### config.mk
export PLATFORM = asap7
export DESIGN_NAME = cbus_arbiter_flat
export DESIGN_NICKNAME = d
export VERILOG_FILES = /design/src/rtl/cbus_arbiter_pkg.sv /design/src/rtl/cbus_arbiter_if.sv /design/src/rtl/cbus_arbiter_rr_select.sv /design/src/rtl/cbus_arbiter.sv /design/src/flat_wrapper.sv
export SDC_FILE = /design/constraint.sdc
export NUM_CORES = 1
export LEC_CHECK = 0
export BUFFER_PORTS_ARGS = -buffer_cell BUFx3_ASAP7_75t_R
export CAP_MARGIN = 0
export CORE_AREA = 1 1 17.8 18
export CORNER = TC
export CTS_BUF_LIST = BUFx16f_ASAP7_75t_R
export CTS_CLUSTER_DIAMETER = 30
export DETAILED_ROUTE_END_ITERATION = 8
export DIE_AREA = 0 0 18.8 19
export GPL_TIMING_DRIVEN = 0
export PLACE_DENSITY_LB_ADDON = 0.3
export SLEW_MARGIN = 25
export SYNTH_ARGS = -nofsm -noshare
export SYNTH_HDL_FRONTEND = slang
export SYNTH_SLANG_ARGS = --single-unit
### constraint.sdc
# times in ps, capacitances in fF
create_clock -name clk -period 642 [get_ports clk]
set_clock_uncertainty 5 [all_clocks]
set_input_delay 128.4 -clock clk [delete_from_list [all_inputs] [get_ports clk]]
set_output_delay 128.4 -clock clk [all_outputs]
set_load 0.5 [all_outputs]
### src/rtl/cbus_arbiter_pkg.sv
// Shared cache-bus types: request/response structs, size/length/burst encodings
// and the requester slot assignment used by the cbus arbiter.
package cbus_arbiter_pkg;

    localparam int AXI_BURST_LEN = 16;

    localparam int CBUS_NUM_REQ   = 2;
    localparam int CBUS_ID_ICACHE = 0;
    localparam int CBUS_ID_DCACHE = 1;

    typedef enum logic [2:0] {
        MSIZE1 = 3'd0,
        MSIZE2 = 3'd1,
        MSIZE4 = 3'd2,
        MSIZE8 = 3'd3
    } msize_t;

    // Encoded as beats-1, matching AXI AxLEN.
    typedef enum logic [3:0] {
        MLEN1  = 4'd0,
        MLEN2  = 4'd1,
        MLEN4  = 4'd3,
        MLEN8  = 4'd7,
        MLEN16 = 4'd15
    } mlen_t;

    typedef enum logic [1:0] {
        AXI_BURST_FIXED = 2'd0,
        AXI_BURST_INCR  = 2'd1,
        AXI_BURST_WRAP  = 2'd2
    } axi_burst_t;

    typedef struct packed {
        logic        valid;
        logic        is_write;
        logic [31:0] addr;
        msize_t      size;
        mlen_t       len;
        axi_burst_t  burst;
        logic [7:0]  strobe;
        logic [63:0] data;
    } cbus_req_t;

    typedef struct packed {
        logic        ready;
        logic        last;
        logic [63:0] data;
    } cbus_resp_t;

    typedef enum logic {
        ARB_IDLE = 1'b0,
        ARB_BUSY = 1'b1
    } arb_state_e;

endpackage

### src/rtl/cbus_arbiter_if.sv
// Cache-side and bridge-side bundle of the cbus arbiter; master is the arbiter's
// view, slave is the view of the caches plus bridge around it.
interface cbus_arbiter_if
    import cbus_arbiter_pkg::*;
#(
    parameter  int NUM_REQ  = CBUS_NUM_REQ,
    localparam int IDX_BITS = $clog2(NUM_REQ)
) ();

    cbus_req_t  [NUM_REQ-1:0] ireqs;
    cbus_resp_t [NUM_REQ-1:0] iresps;
    cbus_req_t                oreq;
    cbus_resp_t               oresp;
    logic [IDX_BITS-1:0]      grant_idx;
    logic                     busy;

    modport master (
        input  ireqs,
        input  oresp,
        output iresps,
        output oreq,
        output grant_idx,
        output busy
    );

    modport slave (
        output ireqs,
        output oresp,
        input  iresps,
        input  oreq,
        input  grant_idx,
        input  busy
    );

endinterface

### src/rtl/cbus_arbiter_rr_select.sv
// Round-robin first-set finder: nearest valid index at or after rr_ptr_i, wrapping.
// Purely combinational.
module cbus_arbiter_rr_select #(
    parameter int NUM_REQ  = 2,
    parameter int IDX_BITS = $clog2(NUM_REQ)
) (
    input  logic [NUM_REQ-1:0]  valid_i,
    input  logic [IDX_BITS-1:0] rr_ptr_i,
    output logic [IDX_BITS-1:0] idx_o,
    output logic                any_o
);

    logic [IDX_BITS-1:0] cand;

    // Scan farthest-first so the closest valid index to rr_ptr_i wins last.
    always_comb begin
        idx_o = '0;
        any_o = 1'b0;
        cand  = '0;
        for (int k = NUM_REQ - 1; k >= 0; k--) begin
            cand = IDX_BITS'((int'(rr_ptr_i) + k) % NUM_REQ);
            if (valid_i[cand]) begin
                idx_o = cand;
                any_o = 1'b1;
            end
        end
    end

endmodule

### src/rtl/cbus_arbiter.sv
// Round-robin arbiter sharing one cbus master port; one-cycle arbitration, grant held to ready&&last.
// Losers see ready=0 and simply wait; granted path is a combinational pass-through both ways.
module cbus_arbiter
    import cbus_arbiter_pkg::*;
#(
    parameter  int NUM_REQ  = CBUS_NUM_REQ,
    localparam int IDX_BITS = $clog2(NUM_REQ)
) (
    input  logic           clk,
    input  logic           reset,
    cbus_arbiter_if.master bus
);

    arb_state_e          state_q;
    logic [IDX_BITS-1:0] grant_q;
    logic [IDX_BITS-1:0] rr_ptr_q;
    logic [IDX_BITS-1:0] rr_ptr_d;
    logic [IDX_BITS-1:0] sel_idx;
    logic [NUM_REQ-1:0]  req_vld;
    logic                sel_any;
    logic                txn_done;

    for (genvar i = 0; i < NUM_REQ; i++) begin : g_vld
        assign req_vld[i] = bus.ireqs[i].valid;
    end

    cbus_arbiter_rr_select #(
        .NUM_REQ  (NUM_REQ),
        .IDX_BITS (IDX_BITS)
    ) u_rr_select (
        .valid_i  (req_vld),
        .rr_ptr_i (rr_ptr_q),
        .idx_o    (sel_idx),
        .any_o    (sel_any)
    );

    assign rr_ptr_d = (grant_q == IDX_BITS'(NUM_REQ - 1)) ? '0 : grant_q + IDX_BITS'(1);

    // A granted requester dropping valid mid-burst releases the grant like a final beat.
    assign txn_done = !bus.ireqs[grant_q].valid || (bus.oresp.ready && bus.oresp.last);

    always_ff @(posedge clk) begin
        if (reset) begin
            state_q  <= ARB_IDLE;
            grant_q  <= '0;
            rr_ptr_q <= '0;
        end else begin
            case (state_q)
                ARB_IDLE: begin
                    if (sel_any) begin
                        grant_q <= sel_idx;
                        state_q <= ARB_BUSY;
                    end
                end
                ARB_BUSY: begin
                    if (txn_done) begin
                        state_q  <= ARB_IDLE;
                        rr_ptr_q <= rr_ptr_d;
                    end
                end
            endcase
        end
    end

    always_comb begin
        bus.oreq   = '0;
        bus.iresps = '0;
        if (state_q == ARB_BUSY) begin
            bus.oreq            = bus.ireqs[grant_q];
            bus.iresps[grant_q] = bus.oresp;
        end
    end

    assign bus.busy      = (state_q == ARB_BUSY);
    assign bus.grant_idx = grant_q;

endmodule

### src/flat_wrapper.sv
// flat-port wrapper written by rule: the top's interface ports become plain ports
module cbus_arbiter_flat import cbus_arbiter_pkg::*;
#(
    parameter  int NUM_REQ  = CBUS_NUM_REQ,
    localparam int IDX_BITS = $clog2(NUM_REQ)
)
  (clk, reset, bus_ireqs, bus_oresp, bus_iresps, bus_oreq, bus_grant_idx, bus_busy);
  cbus_arbiter_if #(.NUM_REQ(NUM_REQ)) bus_i ();
  input  logic clk;
  input  logic reset;
  input wire logic [$bits(bus_i.ireqs)-1:0] bus_ireqs;
  input wire logic [$bits(bus_i.oresp)-1:0] bus_oresp;
  output wire logic [$bits(bus_i.iresps)-1:0] bus_iresps;
  output wire logic [$bits(bus_i.oreq)-1:0] bus_oreq;
  output wire logic [$bits(bus_i.grant_idx)-1:0] bus_grant_idx;
  output wire logic [$bits(bus_i.busy)-1:0] bus_busy;
  assign bus_i.ireqs = bus_ireqs;
  assign bus_i.oresp = bus_oresp;
  assign bus_iresps = bus_i.iresps;
  assign bus_oreq = bus_i.oreq;
  assign bus_grant_idx = bus_i.grant_idx;
  assign bus_busy = bus_i.busy;
  cbus_arbiter #(.NUM_REQ(NUM_REQ)) u_core (.clk(clk), .reset(reset), .bus(bus_i));
endmodule
==> results of run 1 <==
-- kinds of logic (layout without fill, tap and decap cells) --
| group | after synthesis | count (layout) | share of synthesized area |
|---|---|---|---|
| AO/OA/AOI/OAI | 120 | 120 | 0.216 |
| buffers and inverters | 63 | 613 | 0.103 |
| flip-flops | 3 | 3 | 0.0178 |
| AND/OR/NAND/NOR | 372 | 372 | 0.664 |
-- worst max-delay path, stage by stage (launching register included) --
cell,delay [ps]
DFFHQNx1,71
INVx2,31
BUFx4f,34
BUFx3,31
AO21x1,27
AND2x2,21
BUFx3,17
-- sequential cells by signal, indices dropped and copies added, names as in the netlist --
signal / flops
u_core.bus.busy: 1
u_core.bus.grant_idx: 1
u_core.rr_ptr_q: 1
-- power groups by stage --
stage	combinational, mW	clock [mW]	sequential, mW
after floorplan	0.0952	0	0.00734
after global placement	0.194	0	0.00745
after detailed placement	0.194	0	0.00745
after CTS	0.194	0.0384	0.00737
after global routing	0.201	0.0391	0.00743
final	0.193	0.0382	0.00736
-- cells in the final DEF, fill, tap and decap left out, drive strengths merged --
| master | n |
|---|---|
| AO21 | 115 |
| AND3 | 67 |
| OAI21 | 1 |
| DFFHQN | 3 |
| OA21 | 3 |
| NAND2 | 3 |
| NOR3 | 1 |
| NOR2 | 3 |
| OR3 | 1 |
| BUF | 608 |
| INV | 5 |
| AND2 | 297 |
| AO32 | 1 |
-- layer usage --
layer	global-route usage	wire length [um]	up-vias	share of wire
M5	0.0642	370	0	0.13
M7	0	0	-	0
M3	0.159	1120	758	0.39
M4	0.0584	495	318	0.17
M2	0.175	909	3283	0.31
M6	0	0	0	0
M1	-	-	2901	-
-- final cells by class --
class	instances	area share
Buffer	59	0.0477
Inverter	4	0.00201
Clock buffer	3	0.00948
Timing Repair Buffer	546	0.470
Tap cell	124	0.0356
Sequential cell	3	0.00862
Clock inverter	1	0.000431
Multi-Input combinational cell	492	0.426
-- metrics by stage --
step,utilization,worst slack [ps]
2_1_floorplan,-,325
3_3_place_gp,0.359,271
3_5_place_dp,0.359,271
4_1_cts,0.362,235
5_1_grt,0.362,227
6_report,0.362,239
-- worst paths after layout --
path | startpoint | to
max | u_core.bus.grant_idx | bus_oreq[90]
max reg2reg | u_core.bus.grant_idx | u_core.bus.grant_idx
min | u_core.rr_ptr_q | u_core.bus.grant_idx
min reg2reg | u_core.rr_ptr_q | u_core.bus.grant_idx
==> results.cfg, run 1 <==
[timing]
slew_violations = 0
finalSetupViolCount = 0
slew_headroom = 0.805
whs_ps = 92.0
rsz0062_at_grt = false
min_period_ps = 403
fin_tns_setup_ps = 0
worst_pin_slew_ps = 62.5
final.period_utilization = 0.628
hold_violations = 0
fmax_mhz = 2480

[global_routing]
grt_max_degree = 11
grt_pass1_wl_mm = 4.06
overflow = 0
grt_use_total = 0.0913
grt_pass1_vias = 6979

[clock_tree]
ctsHoldBuffers = 0
cts_setup_buffers = 0
cts_tree = done
clock-sinks = 3
root_buffer = BUFx16f
cts_buffer_depth = 2
worstSkewPairLatency_ps = 34
cts.reportedPaths.clkPinSlew_ps = 6
numCtsBuffers = 3
post_cts_resize_count = 0
h-tree-depth = 1

[hold_path]
hold_class = reg2reg
whs_path_depth = 3

[logic_synthesis]
netlist-cell-type-count = 17
synth_seq_area_share = 0.0178
synth_area_leaders = AND2x2 (53%), AO21x1 (20%), AND3x1 (12%)
synth_ff_type = DFFHQNx1
ys_warn_count = 1
synth_top_area_cell = AND2x2
syn_inst = 558
synth_top_area_frac = 0.529
synth.most_common_cell = AND2x2
async_flop_share = 0
synth_nets = 856
synth_common_cells = AND2x2 (297), AO21x1 (115), AND3x1 (67)
ys_ff_latch = 3
syn_area_sq_um = 49.1
avgSynthCellArea_sq_um = 0.0881

[die]
die_h_um = 19
pin_count = 547
rows = 62
core_area_sq_um = 280
die-area_sq_um = 357
initial_utilization = 0.175
die_w_um = 18.8

[cells_and_area]
stdcell_area_sq_um = 102
antenna_cells = 0
regArea_sq_um = 0.875
multi_input_area_sq_um = 43.2
syn_to_final_growth_pct = 107
final_net_count = 1407
layout-drive-gt1-share = 0.821
fin_cells = 1232
nFillCells = 1414

[worst_setup_path]
reg2reg_depth = 4
path_max_fanout = 10
r2r_slack_ps = 440
crit_path_end_kind = primary output
worstPathArrival_ps = 270
path_class = reg2out
cp.required_ps = 509
start_kind = flop

[detailed_routing]
drt_iter0_drc = 110
wl_per_cell_um = 2.35
via_per_inst = 5.89
vias = 7260
drt_wl_total_mm = 2.90
postRouteAntennaNets = 0
dr.pass1.iters = 4
drc = 0

[place]
hpwl_mm = 2.60
io_buffers = 546
postPlaceCellArea_sq_um = 101
placed_cells = 1228
gp_congestion = 0.637

[power]
power_mw = 0.238
switching_share = 0.299
pwr-share-seq = 0.031
p_leak_nw = 123
clock_power_share = 0.160
pwr-share-comb = 0.809
p_int_mw = 0.167
vdd_drop_max_mv = 1.00
switchingPower_mw = 0.0712
power.density_nw_per_um2 = 2350

[run]
maxCapViolCount = 0

[status]
status = finished, final reports clean
(Power assumes the default switching activity.)
==> run 2, diff against run 1 <==
clock period = 355 ps   (was 642 ps; I/O delays follow)
==> run 2 against run 1 <==
Against the previous run: total power rose by 81%; critical path type unchanged; global-route usage did not move; first-iteration DRC count did not move; via count barely moved.
==> results.cfg, run 2 (synthesis results as in run 1) <==
[status]
status = finished, final reports clean

[cells_and_area]
fin_cells = 1232
syn_to_final_growth_pct = 107
antenna_cells = 0
final_net_count = 1407
final_cell_mix = BUFx3 (570), AND2x2 (297), AO21x1 (115)
final_common_cell = BUFx3
layout-drive-gt1-share = 0.821

[place]
gp_congestion = 0.637
hpwl_mm = 2.60
placed_cells = 1228
io_buffers = 546

[worst_setup_path]
worstPathArrival_ps = 266
path_common_cell = BUFx3
start_kind = flop
r2r_slack_ps = 151
path_class = reg2out
crit_chain = INVx3, BUFx4f, BUFx3, AO21x1, AND2x2, BUFx3
cp.required_ps = 279
reg2reg_depth = 5
slowest_stage = DFFHQNx1
crit_path_end_kind = primary output
slowest_delay_ps = 73
r2r_end = u_core.bus.busy
worstReg2RegStart = u_core.bus.grant_idx
path_max_fanout = 10

[timing]
hold_violations = 0
fin_tns_setup_ps = 0
worst_pin_slew_ps = 63.3
rsz0062_at_grt = false
slew_headroom = 0.802
finalSetupViolCount = 0
min_period_ps = 342
final.period_utilization = 0.963
fmax_mhz = 2930
slew_violations = 0

[global_routing]
grt_max_degree = 11
grt_use_total = 0.0913
m3_usage = 0.159
grt_pass1_vias = 6979
grt_use_m2 = 0.175
grt_pass1_wl_mm = 4.06
grt_busiest_layer = M2
m4_usage = 0.0584
overflow = 0

[die]
rows = 62
core_area_sq_um = 280
die_h_um = 19
die_w_um = 18.8
pin_count = 547
initial_utilization = 0.175
die-area_sq_um = 357

[clock_tree]
numCtsBuffers = 3
root_buffer = BUFx16f
cts_tree = done
cts.reportedPaths.clkPinSlew_ps = 7
cts_buffer_depth = 2
worstSkewPairLatency_ps = 34
ctsHoldBuffers = 0
clock-sinks = 3
h-tree-depth = 1

[detailed_routing]
drt_iter0_drc = 110
via_per_inst = 5.89
postRouteAntennaNets = 0
wl_per_cell_um = 2.35
drc = 0
vias = 7259
dr.pass1.iters = 4
drt_wl_total_mm = 2.90

[hold_path]
min_to = u_core.bus.busy
hold_class = in2reg
hp-start = reset
whs_path_depth = 3

[run]
maxCapViolCount = 0

[power]
power.density_nw_per_um2 = 4240
vdd_drop_max_mv = 1.81
p_leak_nw = 123
-- run 2: area by class of cell --
class	instances	area, sq um
Inverter	4	0.219
Sequential cell	3	0.875
Tap cell	124	3.62
Buffer	59	4.84
Clock buffer	3	0.962
Fill cell	1413	179
Timing Repair Buffer	546	47.8
Multi-Input combinational cell	492	43.2
Clock inverter	1	0.0437
-- run 2: worst max-delay path, delay by kind of cell (launching register included) --
family                 cells  cell delay [ps]
AO/OA/AOI/OAI              1               27
buffers and inverters      4              105
flip-flops                 1               73
AND/OR/NAND/NOR            1               21
-- run 2: metal layers --
layer / up-vias / wire length (um)
M7: - / 0
M6: 0 / 0
M5: 0 / 370
M4: 318 / 495
M3: 758 / 1120
M2: 3282 / 909
M1: 2901 / -
-- run 2: worst max path at each step --
stage / slack (ps) / startpoint / cells after the start / to
after floorplan: 95 / u_core.bus.grant_idx / 5 / bus_oreq[100]
after global placement: 42 / u_core.bus.grant_idx / 6 / bus_oreq[90]
after detailed placement: 42 / u_core.bus.grant_idx / 6 / bus_oreq[90]
after CTS: 5 / u_core.bus.grant_idx / 6 / bus_oreq[90]
after global routing: 2 / u_core.bus.grant_idx / 6 / bus_oreq[102]
final: 13 / u_core.bus.grant_idx / 6 / bus_oreq[90]
-- run 2: timing repair --
| item | 4_1_cts | 5_1_grt |
|---|---|---|
| gates resized for setup | 0 | 1 |
| setup buffers | 0 | 0 |
| endpoints found under the setup margin | 0 | 23 |
| hold endpoints to repair | 0 | 0 |
-- run 2: power by group --
part | total, mW | leakage, nW | switching (mW) | internal (mW)
registers | 0.0134 | 0.681 | 0.00182 | 0.0115
logic | 0.348 | 121 | 0.117 | 0.232
clock network | 0.0691 | 1.56 | 0.0106 | 0.0586
total | 0.431 | 123 | 0.129 | 0.302
-- run 2: stage by stage --
stage	utilization	hold slack, ps	area [sq um]	total power, mW	worst slack [ps]
6_report	0.362	59.4	102	0.431	13.2
5_1_grt	0.362	61.4	102	0.448	2.25
4_1_cts	0.362	59.0	102	0.434	5.00
3_5_place_dp	0.359	91.1	101	0.364	41.7
3_3_place_gp	0.359	92.0	101	0.364	41.6
2_1_floorplan	-	76.8	49.1	0.185	94.9
==> run 3, diff against run 2 <==
CTS_BUF_LIST = BUFx8_ASAP7_75t_R BUFx16f_ASAP7_75t_R   (was BUFx16f_ASAP7_75t_R)
==> run 3 against run 2 <==
Against the previous run: worst setup slack lost 1.2 ps; critical path depth decreased by 1; routed wire length is the same; sequential power is essentially flat; sequential share of layout area about the same; critical endpoint is now bus_iresps[101].
==> results.cfg, run 3 (synthesis results as in run 1) <==
[status]
status = finished, final reports clean

[detailed_routing]
route.m3.wl_mm = 1.12
wl_per_cell_um = 2.35
route.layer.m2.wl_um = 911
drt_wl_total_mm = 2.90
vias = 7277
postRouteAntennaNets = 0
dr.pass1.iters = 4
drt_iter0_drc = 113
via_per_inst = 5.91
m4_length_um = 492
drc = 0

[worst_setup_path]
worstPathArrival_ps = 267
path_max_fanout = 10
start_kind = flop
r2r_slack_ps = 156
crit_path_end_kind = primary output
path_class = reg2out
cp.required_ps = 279

[die]
die_w_um = 18.8
initial_utilization = 0.175
pin_count = 547
rows = 62
die_h_um = 19
core_area_sq_um = 280
die-area_sq_um = 357

[clock_tree]
cts.reportedPaths.clkPinSlew_ps = 9
cts_buffer_depth = 2
root_buffer = BUFx8
h-tree-depth = 1
clock-sinks = 3
cts_setup_buffers = 0
numCtsBuffers = 3
worstSkewPairLatency_ps = 41
cts_tree = done

[run]
maxCapViolCount = 0

[global_routing]
grt_pass1_wl_mm = 4.07
overflow = 0
grt_pass1_vias = 6988
grt_use_total = 0.0914
grt_max_degree = 11

[timing]
whs_ps = 52.2
fmax_mhz = 2920
slew_violations = 0
rsz0062_at_grt = false
fin_ws_ps = 12.0
slew_headroom = 0.804
final.period_utilization = 0.966
min_period_ps = 343
worst_pin_slew_ps = 62.6
fin_tns_setup_ps = 0
hold_violations = 0
finalSetupViolCount = 0

[place]
gp_congestion = 0.637
pre_cts_ws_ps = 41.7
io_buffers = 546
hpwl_mm = 2.60

[cells_and_area]
final_common_cell = BUFx3
final_net_count = 1407
syn_to_final_growth_pct = 106
antenna_cells = 0
regArea_sq_um = 0.889
final_cell_mix = BUFx3 (570), AND2x2 (297), AO21x1 (115)
nFillCells = 1415
layout-drive-gt1-share = 0.822
multi_input_area_sq_um = 43.2

[hold_path]
hold_class = in2reg

[power]
power.density_nw_per_um2 = 3930
vdd_drop_max_mv = 1.34
p_leak_nw = 123
run 3: worst paths after layout:
kind	from	end	cells after the start
setup / recovery	u_core.bus.busy	bus_iresps[101]	5
hold reg to reg	u_core.rr_ptr_q	u_core.bus.grant_idx	3
hold / removal	reset	u_core.bus.busy	3
setup reg to reg	u_core.bus.grant_idx	u_core.bus.busy	4
run 3: what timing repair did:
action                                  CTS  global route
hold buffers                              0             0
gates resized for setup                   1             1
endpoints found under the setup margin   18            27
pin swaps                                 0             0
run 3: area by class of cell:
| type | count | area share |
|---|---|---|
| buffer | 59 | 0.0479 |
| clock buffer | 3 | 0.00519 |
| clock inverter | 1 | 0.000433 |
| inverter | 4 | 0.00216 |
| multi-input combinational | 492 | 0.427 |
| sequential | 3 | 0.00880 |
| tap | 124 | 0.0358 |
| timing repair buffer | 546 | 0.472 |
run 3: worst max-delay path, cell delays in order (launching register included):
cell and delay, ps:
DFFHQNx1 74, NOR2x1 35, BUFx3 35, BUFx2 34, AND2x2 27, BUFx3 17
run 3: layer usage:
metal  part of all wire  global-route usage
M6                    0                   0
M2                 0.31               0.175
M7                    0                   0
M4                 0.17              0.0581
M3                 0.39               0.159
M5                 0.13              0.0642
run 3: where the power goes:
part | total (mW) | switching, mW | internal (mW)
Combinational | 0.348 | 0.116 | 0.232
Sequential | 0.0134 | 0.00182 | 0.0116
Clock | 0.0355 | 0.00659 | 0.0289
run 3: metrics by stage:
stage | total power, mW | util | instance area [sq um] | instances
2_1_floorplan | 0.185 | - | 49.1 | 558
3_3_place_gp | 0.364 | 0.359 | 101 | 1228
3_5_place_dp | 0.364 | 0.359 | 101 | 1228
4_1_cts | 0.400 | 0.361 | 101 | 1232
5_1_grt | 0.414 | 0.361 | 101 | 1232
6_report | 0.397 | 0.361 | 101 | 1232
